[src/rtl/rx_block_fifo.sv]
// Word-to-block staging FIFO: collects WORD_W-bit words and releases them
// WORDS_PER_BLOCK at a time as one wide block, first word in the top bits.
module rx_block_fifo #(
    parameter int WORD_W          = 32,
    parameter int WORDS_PER_BLOCK = 4,
    parameter int BLOCK_DEPTH     = 1
) (
    input  logic                                clk,
    input  logic                                n_rst,
    input  logic                                write_en,
    input  logic [WORD_W-1:0]                   data_in,
    input  logic                                read_en,
    output logic [WORD_W*WORDS_PER_BLOCK-1:0]   data_out,
    output logic                                fifo_empty,
    output logic                                fifo_full
);

    localparam int TOTAL   = BLOCK_DEPTH * WORDS_PER_BLOCK;
    localparam int PTR_W   = (TOTAL > 1) ? $clog2(TOTAL) : 1;
    localparam int CNT_W   = $clog2(TOTAL + 1);
    localparam int BLOCK_W = WORD_W * WORDS_PER_BLOCK;

    localparam logic [PTR_W-1:0] LAST_WORD  = PTR_W'(TOTAL - 1);
    localparam logic [PTR_W-1:0] LAST_BLOCK = PTR_W'(TOTAL - WORDS_PER_BLOCK);
    localparam logic [PTR_W-1:0] BLOCK_STEP = PTR_W'(WORDS_PER_BLOCK);
    localparam logic [CNT_W-1:0] CNT_TOTAL  = CNT_W'(TOTAL);
    localparam logic [CNT_W-1:0] CNT_BLOCK  = CNT_W'(WORDS_PER_BLOCK);

    logic [WORD_W-1:0]  mem [TOTAL];
    logic [PTR_W-1:0]   wr_ptr;
    logic [PTR_W-1:0]   rd_ptr;
    logic [CNT_W-1:0]   count;

    logic               write_ok;
    logic               read_ok;
    logic [PTR_W-1:0]   wr_ptr_next;
    logic [PTR_W-1:0]   rd_ptr_next;
    logic [CNT_W-1:0]   count_next;
    logic [BLOCK_W-1:0] read_block;

    // Both strobes are qualified against the pre-edge occupancy, so a read
    // in the same cycle never makes room for a write that arrived while full.
    assign write_ok = write_en && !fifo_full;
    assign read_ok  = read_en && (count >= CNT_BLOCK);

    // Pointers wrap explicitly so depths that are not powers of two work.
    always_comb begin
        wr_ptr_next = wr_ptr;
        rd_ptr_next = rd_ptr;
        count_next  = count;
        if (write_ok) begin
            wr_ptr_next = (wr_ptr == LAST_WORD) ? '0 : wr_ptr + PTR_W'(1);
        end
        if (read_ok) begin
            rd_ptr_next = (rd_ptr == LAST_BLOCK) ? '0 : rd_ptr + BLOCK_STEP;
        end
        case ({write_ok, read_ok})
            2'b10:   count_next = count + CNT_W'(1);
            2'b01:   count_next = count - CNT_BLOCK;
            2'b11:   count_next = count + CNT_W'(1) - CNT_BLOCK;
            default: count_next = count;
        endcase
    end

    // Oldest word of the block lands in the most significant slice.
    always_comb begin
        read_block = '0;
        for (int i = 0; i < WORDS_PER_BLOCK; i++) begin
            read_block[(WORDS_PER_BLOCK-1-i)*WORD_W +: WORD_W] = mem[rd_ptr + PTR_W'(i)];
        end
    end

    always_ff @(posedge clk) begin
        if (write_ok) begin
            mem[wr_ptr] <= data_in;
        end
    end

    // Flags are registered from the next count so they never glitch.
    always_ff @(posedge clk) begin
        if (n_rst) begin
            wr_ptr     <= '0;
            rd_ptr     <= '0;
            count      <= '0;
            data_out   <= '0;
            fifo_empty <= 1'b1;
            fifo_full  <= 1'b0;
        end else begin
            wr_ptr     <= wr_ptr_next;
            rd_ptr     <= rd_ptr_next;
            count      <= count_next;
            fifo_empty <= (count_next == '0);
            fifo_full  <= (count_next == CNT_TOTAL);
            if (read_ok) begin
                data_out <= read_block;
            end
        end
    end

endmodule

[config.mk]
export PLATFORM = ihp-sg13g2
export DESIGN_NAME = rx_block_fifo
export DESIGN_NICKNAME = d
export VERILOG_FILES = /design/src/rtl/rx_block_fifo.sv
export SDC_FILE = /design/constraint.sdc
export NUM_CORES = 1
export LEC_CHECK = 0
export BUFFER_PORTS_ARGS = -buffer_cell sg13g2_buf_2
export CAP_MARGIN = 20
export CORE_MARGIN = 30
export CORE_UTILIZATION = 40
export DETAILED_ROUTE_END_ITERATION = 7
export PLACE_DENSITY = 0.66
export SETUP_SLACK_MARGIN = 0.2
export SLEW_MARGIN = 10
export SYNTH_ARGS = -nofsm -noshare
export SYNTH_HDL_FRONTEND = slang
export SYNTH_SLANG_ARGS = --single-unit
[constraint.sdc]
create_clock -name clk -period 2.6 [get_ports clk]
set_input_delay 0.52 -clock clk [delete_from_list [all_inputs] [get_ports clk]]
set_output_delay 0.52 -clock clk [all_outputs]
set_load 0.05 [all_outputs]
[ihp-sg13g2_excerpts/config.mk]
# Excerpt of ihp-sg13g2/config.mk
# A value set with ?= is a default, which the design's own settings replace.
export DONT_USE_CELLS += \
sg13g2_lgcp_1 \
sg13g2_sighold \
sg13g2_slgcp_1 \
sg13g2_dfrbp_2
export IO_PLACER_V ?= Metal2
export IO_PLACER_H ?= Metal3
export CORE_MARGIN ?= 17.5
export PLACE_DENSITY ?= 0.65
export MIN_ROUTING_LAYER    ?= Metal2
export MAX_ROUTING_LAYER    ?= Metal5
[ihp-sg13g2_excerpts/tech.lef]
# Excerpt of ihp-sg13g2/lef/sg13g2_tech.lef
LAYER Metal2
  TYPE ROUTING ;
  DIRECTION VERTICAL ;
  PITCH 0.48 ;
  WIDTH 0.20 ;
END Metal2
LAYER Metal3
  TYPE ROUTING ;
  DIRECTION HORIZONTAL ;
  PITCH 0.42 ;
  WIDTH 0.20 ;
END Metal3
LAYER Metal4
  TYPE ROUTING ;
  DIRECTION VERTICAL ;
  PITCH 0.48 ;
  WIDTH 0.20 ;
END Metal4
LAYER Metal5
  TYPE ROUTING ;
  DIRECTION HORIZONTAL ;
  PITCH 0.42 ;
  WIDTH 0.20 ;
END Metal5
# Excerpt of ihp-sg13g2/lef/sg13g2_stdcell.lef
SITE CoreSite
  CLASS CORE ;
  SIZE 0.48 BY 3.78 ;
END CoreSite
[ihp-sg13g2_excerpts/setRC.tcl]
# Excerpt of ihp-sg13g2/setRC.tcl
# Resistance in kohm and capacitance in pF, per um of wire. Final timing uses extracted values instead.
set_layer_rc -layer Metal2 -resistance 2.53519E-03 -capacitance 1.69121E-04
set_layer_rc -layer Metal3 -resistance 1.54329E-03 -capacitance 1.82832E-04
set_layer_rc -layer Metal4 -resistance 6.31424E-04 -capacitance 1.66454E-04
set_layer_rc -layer Metal5 -resistance 6.84051E-04 -capacitance 8.57431E-05
set_wire_rc -signal -resistance 2.07259E-03 -capacitance 1.73072E-04
set_wire_rc -clock -resistance 2.48603E-03 -capacitance 1.44812E-04
[ihp-sg13g2_excerpts/cells.lib]
/* Excerpt of the cell library that the flow read, with its values unchanged. It holds, for a
   selection of cell families, the type with the most instances after synthesis of run 1. It also
   covers part of the worst setup path after synthesis of run 1. Some of that path's arcs have their
   delay table, in full. The other tables are samples, cut to their first index points. Other cells,
   attributes and tables are omitted. */
/* ihp-sg13g2/lib/sg13g2_stdcell_typ_1p20V_25C.lib */
library (sg13g2_stdcell_typ_1p20V_25C) {
  delay_model : table_lookup;
  capacitive_load_unit (1,pf);
  leakage_power_unit : "1pW";
  time_unit : "1ns";
  voltage_unit : "1V";
  nom_temperature : 25;
  nom_voltage : 1.2;
  operating_conditions (sg13g2_stdcell_typ_1p20V_25C) {
    process : 1;
    temperature : 25;
    voltage : 1.2;
  }
  power_lut_template (POWER_7x7ds1) {
    variable_1 : input_transition_time;
    variable_2 : total_output_net_capacitance;
  }
  lu_table_template (TIMING_DELAY_7x7ds1) {
    variable_1 : input_net_transition;
    variable_2 : total_output_net_capacitance;
  }
  power_lut_template (passive_POWER_7x1ds1) {
    variable_1 : input_transition_time;
  }
  cell (sg13g2_a21oi_1) {
    area : 9.072;
    cell_leakage_power : 114.477;
    pin (Y) {
      direction : "output";
      function : "!((A1*A2)+B1)";
    }
    pin (A1) {
      direction : "input";
      capacitance : 0.00301392;
    }
    pin (A2) {
      direction : "input";
      capacitance : 0.00304949;
    }
    pin (B1) {
      direction : "input";
      capacitance : 0.00287829;
    }
  }
  cell (sg13g2_buf_1) {
    area : 7.2576;
    cell_leakage_power : 110.317;
    pin (X) {
      direction : "output";
      function : "A";
    }
    pin (A) {
      direction : "input";
      capacitance : 0.00226339;
    }
  }
  cell (sg13g2_buf_8) {
    area : 23.5872;
    pin (X) {
      direction : "output";
      function : "A";
      timing () {
        related_pin : "A";
        timing_sense : positive_unate;
        timing_type : combinational;
        cell_rise (TIMING_DELAY_7x7ds1) {
          index_1 ("0.0186, 0.0966, 0.174, 0.3294, 0.6408, 1.263, 2.5074");
          index_2 ("0.001, 0.1872, 0.312, 0.5184, 0.864, 1.44, 2.4");
          values ( \
            "0.0558704, 0.128711, 0.172578, 0.244419, 0.365035, 0.565099, 0.898737", \
            "0.0936785, 0.167695, 0.211413, 0.283443, 0.403843, 0.604508, 0.938082", \
            "0.118276, 0.194256, 0.23788, 0.309986, 0.430223, 0.630608, 0.964049", \
            "0.153844, 0.234287, 0.277558, 0.348997, 0.468887, 0.668695, 1.00243", \
            "0.202884, 0.292883, 0.335451, 0.406911, 0.526009, 0.725633, 1.05896", \
            "0.269509, 0.377137, 0.419155, 0.489546, 0.608051, 0.806617, 1.13888", \
            "0.359444, 0.487487, 0.536873, 0.606497, 0.725066, 0.923544, 1.25452" \
          );
        }
      }
    }
    pin (A) {
      direction : "input";
      capacitance : 0.00856578;
    }
  }
  cell (sg13g2_dfrbpq_1) {
    area : 48.9888;
    cell_leakage_power : 510.516;
    pin (Q) {
      direction : "output";
      function : "IQ";
    }
    pin (CLK) {
      direction : "input";
      capacitance : 0.00276968;
      internal_power () {
        rise_power (passive_POWER_7x1ds1) {
          index_1 ("0.0186, 0.0966, 0.174");
          values ( \
            "0.0110468, 0.0106605, 0.0106869" \
          );
        }
      }
    }
    pin (D) {
      direction : "input";
      capacitance : 0.00141962;
    }
    pin (RESET_B) {
      direction : "input";
      capacitance : 0.00508666;
    }
    ff (IQ,IQN) {
      clear : "RESET_B'";
      clocked_on : "CLK";
      next_state : "D";
    }
  }
  cell (sg13g2_mux2_1) {
    area : 18.144;
    cell_leakage_power : 246.339;
    pin (X) {
      direction : "output";
      function : "(!S*A0)+(S*A1)";
      internal_power () {
        related_pin : "S";
        rise_power (POWER_7x7ds1) {
          index_1 ("0.0186, 0.0966");
          index_2 ("0.001, 0.0234");
          values ( \
            "0.00907677, 0.00945737", \
            "0.00898543, 0.00934673" \
          );
        }
      }
    }
    pin (A0) {
      direction : "input";
      capacitance : 0.00278055;
    }
    pin (A1) {
      direction : "input";
      capacitance : 0.00288461;
    }
    pin (S) {
      direction : "input";
      capacitance : 0.00505031;
    }
  }
  cell (sg13g2_nand2_1) {
    area : 7.2576;
    cell_leakage_power : 81.2456;
    pin (Y) {
      direction : "output";
      function : "!(A*B)";
    }
    pin (A) {
      direction : "input";
      capacitance : 0.00288593;
    }
    pin (B) {
      direction : "input";
      capacitance : 0.00297812;
    }
  }
  cell (sg13g2_nand3b_1) {
    area : 12.7008;
    pin (Y) {
      direction : "output";
      function : "!(!A_N*B*C)";
      timing () {
        related_pin : "B";
        timing_sense : negative_unate;
        timing_type : combinational;
        cell_fall (TIMING_DELAY_7x7ds1) {
          index_1 ("0.0186, 0.0966, 0.174, 0.3294, 0.6408, 1.263, 2.5074");
          index_2 ("0.001, 0.0234, 0.039, 0.0648, 0.108, 0.18, 0.3");
          values ( \
            "0.0562315, 0.19242, 0.285745, 0.439816, 0.697499, 1.12695, 1.84265", \
            "0.0810279, 0.225939, 0.319727, 0.47418, 0.73225, 1.16213, 1.87851", \
            "0.0980159, 0.25704, 0.352557, 0.507577, 0.765987, 1.19567, 1.91296", \
            "0.121287, 0.31072, 0.413477, 0.572987, 0.832639, 1.26295, 1.97972", \
            "0.153734, 0.397579, 0.516569, 0.692803, 0.964421, 1.39853, 2.11516", \
            "0.200712, 0.527741, 0.677613, 0.888549, 1.195, 1.65775, 2.38904", \
            "0.271947, 0.712413, 0.913553, 1.18291, 1.56147, 2.09513, 2.89043" \
          );
        }
      }
    }
    pin (A_N) {
      direction : "input";
      capacitance : 0.00222256;
    }
    pin (B) {
      direction : "input";
      capacitance : 0.00297309;
    }
    pin (C) {
      direction : "input";
      capacitance : 0.00298984;
    }
  }
}
Use of the excerpt's cells after synthesis of run 1
cells by type
  library cell                   number  area of all instances (um^2)
  dfrbpq_1                       263     12884.1
  nand2_1                        257     1865.2
  a21oi_1                        130     1179.4
  mux2_1                         128     2322.4
  buf_1                          28      203.2
  buf_8                          9       212.3
  nand3b_1                       2       25.4
  types not in the excerpt (17)  45      459.0
  all cells                      862     19151.0

Cell delays on the worst setup path before layout of run 1
Ideal clock, no wire load.

start of the path
  path kind = in2reg
  input arrival = 0.5200 ns

arc by arc
  library cell  arc     transitions   input transition (ns)  fanout  load capacitance (pF)  cell delay (ns)
  nand3b_1      B to Y  rise to fall  0.0000                 3       0.0160                 0.1400
  nor2_2        B to Y  fall to rise  0.1574                 5       0.0363                 0.1969
  buf_8         A to X  rise to rise  0.1800                 10      0.0510                 0.1401
  mux2_1        S to X  rise to fall  0.0451                 1       0.0014                 0.1512

at the end point
  data arrival time = 1.1482 ns
  required time = 2.4784 ns
  path slack = 1.3302 ns

==> impl_metrics.toml, run 1 <==
[finish]
nets = 1399
area_delta_synth_final_pct = 28.5
drive_gt1_frac = 0.163
fillers = 2579
diodes = 0

[cts]
cts_buffer_depth = 3
cts.htree.levels = 3
clk_pin_slew_ns = 0.03
cts_setup_buffers = 0
insertion_delay_ns = 0.30
ctsResizeCount = 0
cts_tree = "built"
cts_sinks = 263
cts_root_buf = "buf_8"
cts_made_buffers = 42
cts_hold_buf = 0

[setup_path]
arrival_ns = 1.65
worst_path_max_delay_cell = "nor2_2"
slowest_delay_ns = 0.30
worstPathRequired_ns = 2.78
path_max_fanout = 8
start_kind = "primary input"
path_delay_family = "simple AND/OR/NAND/NOR gates"
crit_chain = "buf_2 -> nand3b_1 -> nor2_2 -> buf_2 -> buf_1 -> mux2_1"
end_kind = "register"
cpMostUsedCell = "buf_2"
worstSetupPathType = "primary input to register"
crit_buf_inv = 3

[detailed_routing]
wl_metal4_um = 75
vias_per_cell = 5.04
wire_per_inst_um = 27.4
metal3_length_mm = 17.3
routed_wl_mm = 37.5
first_pass_iters = 4
vias = 6900
first_iter_violations = 220
drtAntennaViolNets = 0
drc = 0
wl_metal2_mm = 20.1

[timing]
drv_fanout = 0
holdWs_ns = 0.292
fin_crit_ns = 1.47
setup_violations = 0
rsz0062_at_grt = "false"
setup_tns_ns = 0
relSlewSlack = 0.874
fin_skew_ns = 0.00512
finalHoldViolCount = 0
drv_slew = 0
fin_crit_sh = 0.564
tightest_slew_ns = 0.315
timing.fmax_mhz = 682

[synthesis]
synth_cells = 862
yosysWarnings = 1
avgSynthCellArea_um2 = 22.2
synth-seq-cells = 263
yosysSeqAreaShare = 0.673
ys_types = 24
synth_area_um2 = 19200

[grt]
grt_pass1_vias = 7680
grt_overflow = 0
grt_max_degree = 9
antenna_found_initial = 0
grt_pass1_wl_mm = 56.0
grt_use_total = 0.0636

[place]
place_hpwl_mm = 29.9
portBuffers = 165
finalWeightedCongestion = 0.521

[pwr]
p_per_area_nw_per_um2 = 443
leakagePower_nw = 1550
ir_drop_mv = 22.5
p_total_mw = 10.9

[die]
tap-cell-count = 0
io_pins = 166
die_w_um = 279
core_um2 = 47100
fp.dieH_um = 279
initial_core_util = 0.407
fp.dieArea_um2 = 77700
rows = 57

[status]
outcome = "complete, no violations"

[min_path]
hold_class = "register to register"

[job]
max-cap-violations = 0
power by group:
group          internal (mW)  switching, mW
Combinational          0.369          0.224
Clock                   2.48           1.20
Sequential              6.38          0.240
cell type report:
type | instances | area, um^2 | share of cell area
clock buffer | 49 | 2030 | 0.0823
clock inverter | 1 | 5.44 | 0.000221
inverter | 1 | 5.44 | 0.000221
multi-input combinational | 540 | 5640 | 0.229
sequential | 263 | 12900 | 0.523
tie | 263 | 1910 | 0.0775
timing repair buffer | 252 | 2140 | 0.0871
layout by cell type (no fill, tap or decap):
cell type	count
dfrbpq_1	263
tiehi	263
nand2_1	257
buf_2	170
a21oi_1	130
mux2_1	128
buf_1	81
buf_16	40
buf_8	9
nor2_1	4
xnor2_1	3
and2_1	2
nand3b_1	2
nand2b_1	2
or3_1	2
nor2_2	2
inv_1	2
a21o_1	2
nor2b_1	1
xor2_1	1
nor3_2	1
or2_1	1
o21ai_1	1
nand3_1	1
buf_4	1
cell families (layout without fill, tap and decap cells):
logic type / Yosys count / after routing / share of synthesized area
and+or+nand+nor: 275 / 275 / 0.107
DFF: 263 / 263 / 0.673
AOI/OAI and AO/OA: 133 / 133 / 0.0634
muxes: 128 / 128 / 0.121
buffers and inverters: 58 / 303 / 0.0323
xor gates and xnor gates: 4 / 4 / 0.00303
other: 1 / 263 / 0.000379
per-stage QoR:
stage,instance area (um^2),util,cells,setup WS [ns]
detailed placement,22600,0.480,1319,0.784
finish,24600,0.523,1369,1.13
CTS,24600,0.523,1369,1.13
floorplan,21100,-,1124,1.33
global route,24600,0.523,1369,1.05
global placement,22600,0.480,1319,0.824
layer usage:
metal   track usage  vias up  share of wire
Metal5            0        -              0
Metal1            -     3841              -
Metal2        0.152     3039           0.54
Metal4            0        0         0.0020
Metal3        0.107       20           0.46
Yosys cell counts:
cell type    n  share of area
nor2_2       2         0.0011
buf_2       17         0.0081
nor2_1       4         0.0015
xnor2_1      3         0.0023
buf_4        3         0.0023
nand3_1      1        0.00047
a21o_1       2         0.0013
nor3_2       1        0.00085
or2_1        1        0.00047
dfrbpq_1   263           0.67
buf_1       28          0.011
buf_8        9          0.011
tiehi        1        0.00038
or3_1        2         0.0013
o21ai_1      1        0.00047
nand2b_1     2        0.00095
nor2b_1      1        0.00047
mux2_1     128           0.12
xor2_1       1        0.00076
inv_1        1        0.00028
a21oi_1    130          0.062
nand2_1    257          0.097
nand3b_1     2         0.0013
and2_1       2        0.00095
worst min-delay path: cells and delay by family, from the launching register on:
family	cells	cell delay (ns)
AND/OR/NAND/NOR	1	0.04
AO/OA/AOI/OAI	1	0.05
flip-flops	1	0.17
path summary, 6_finish.rpt:
check,startpoint,end,slack [ns],cells after the start
worst min-delay path,mem[0][25],data_out[121],0.29,2
worst max register to register,wr_ptr[0],mem[1][15],1.19,5
worst max-delay path,write_en,mem[1][15],1.13,6
worst min register to register,mem[0][25],data_out[121],0.29,2
sequential cells by signal, indices dropped and copies added, names as in the netlist:
name / count
fifo_empty: 1
count: 3
data_out: 128
wr_ptr: 2
fifo_full: 1
mem: 128
(Power assumes the default switching activity.)
==> run 2, diff against run 1 <==
- PLACE_DENSITY: 0.66 -> 0.69
- clock period: 2.6 -> 1.3 ns (I/O delays scaled with it)
==> impl_metrics.toml, run 2 (synthesis results as in run 1) <==
[die]
io_pins = 166
initial_core_util = 0.407
fp.dieH_um = 279
tap-cell-count = 0
core_um2 = 47100
rows = 57
die_w_um = 279
fp.dieArea_um2 = 77700

[place]
finalWeightedCongestion = 0.527
dp.cells = 1333
portBuffers = 165
place_hpwl_mm = 30.6

[timing]
fin_skew_ns = 0.00940
holdWs_ns = 0.176
fin_crit_sh = 0.781
drv_slew = 0
tightest_slew_ns = 0.240
finalHoldViolCount = 0
setup_tns_ns = 0
drv_fanout = 0
timing.fmax_mhz = 985
fin_crit_ns = 1.02
rsz0062_at_grt = "true"
relSlewSlack = 0.904
setup_violations = 0

[pwr]
p_per_area_nw_per_um2 = 870
leakagePower_nw = 1540
ir_drop_mv = 19.9

[finish]
multiInputGateArea_um2 = 5640
final_util = 0.534
diodes = 0
nets = 1417
drive_gt1_frac = 0.190
layoutNonFillerInstCount = 1387
final_cell_mix = "tiehi, dfrbpq_1, nand2_1"
fillers = 2492
final-seq-area_um2 = 12900
top_regs = "data_out (128), mem (128), count (3)"
area_delta_synth_final_pct = 31.3
final_common_cell = "tiehi"

[cts]
cts_made_buffers = 42
cts_root_buf = "buf_8"
cts_sinks = 263
cts_hold_buf = 0
clk_pin_slew_ns = 0.03
cts_buffer_depth = 3
cts.htree.levels = 3
cts_tree = "built"
insertion_delay_ns = 0.30

[setup_path]
arrival_ns = 1.19
worstPathRequired_ns = 1.48
end_kind = "register"
start_kind = "register"
startpoint = "fifo_full"
reg2reg_from = "fifo_full"
path_max_fanout = 7
worstSetupPathType = "register to register"

[job]
max-cap-violations = 0

[grt]
grt_pass1_wl_mm = 57.1
antenna_found_initial = 0
grt_use_total = 0.0646
grt_pass1_vias = 7854
grt_overflow = 0
grt_max_degree = 9

[min_path]
hold_path_startpoint = "data_in[3]"
hold_class = "primary input to register"

[detailed_routing]
drc = 0
wire_per_inst_um = 27.6
first_pass_iters = 4
first_iter_violations = 213
routed_wl_mm = 38.3
wl_metal2_mm = 20.3
drtAntennaViolNets = 0
wl_metal4_um = 187
top_layer_used = "Metal4"
vias_per_cell = 5.02
vias = 6958
metal3_length_mm = 17.8

[status]
outcome = "complete, no violations"
[run 2: final timing paths]
path,to,slack [ns],cells after the start
hold reg to reg,data_out[61],0.29,2
setup reg to reg,mem[3][24],0.28,6
setup / recovery,mem[3][24],0.28,6
hold / removal,mem[1][3],0.18,2
[run 2: worst max-delay path, stage by stage (launching register included)]
cell and delay, ns:
dfrbpq_2 0.20, nand3b_1 0.11, buf_4 0.10, nor2_2 0.08, buf_8 0.11, buf_1 0.11, mux2_1 0.17
[run 2: final cells by class]
class,instances,share of cell area
multi-input cells,540,0.224
clock inverters,1,0.000217
clock buffers,49,0.0806
repair buffers,270,0.106
flip-flops and latches,263,0.513
tie cells,263,0.0759
inverters,1,0.000217
[run 2: per-stage QoR]
step / worst slack (ns) / area (um^2) / power (mW)
floorplan: 0.251 / 21100 / 14.1
global placement: 0.100 / 23000 / 14.5
detailed placement: 0.0925 / 23000 / 14.6
CTS: 0.241 / 25100 / 22.0
global route: 0.196 / 25100 / 22.5
finish: 0.284 / 25100 / 21.9
[run 2: power breakdown]
group | switching [mW] | internal [mW] | total (mW)
Clock | 2.41 | 4.96 | 7.37
Sequential | 0.482 | 12.8 | 13.2
Combinational | 0.466 | 0.789 | 1.26
Total | 3.35 | 18.5 | 21.9
[run 2: routing by layer]
| layer | track usage | vias to the layer above |
|---|---|---|
| Metal1 | - | 3880 |
| Metal2 | 0.152 | 3043 |
| Metal3 | 0.110 | 35 |
| Metal4 | 0 | 0 |
| Metal5 | 0 | - |
[run 2: what timing repair did]
item	4_1_cts	5_1_grt
setup buffers	1	3
pin swaps	1	2
gates resized for setup	0	8
setup endpoints to repair	10	54
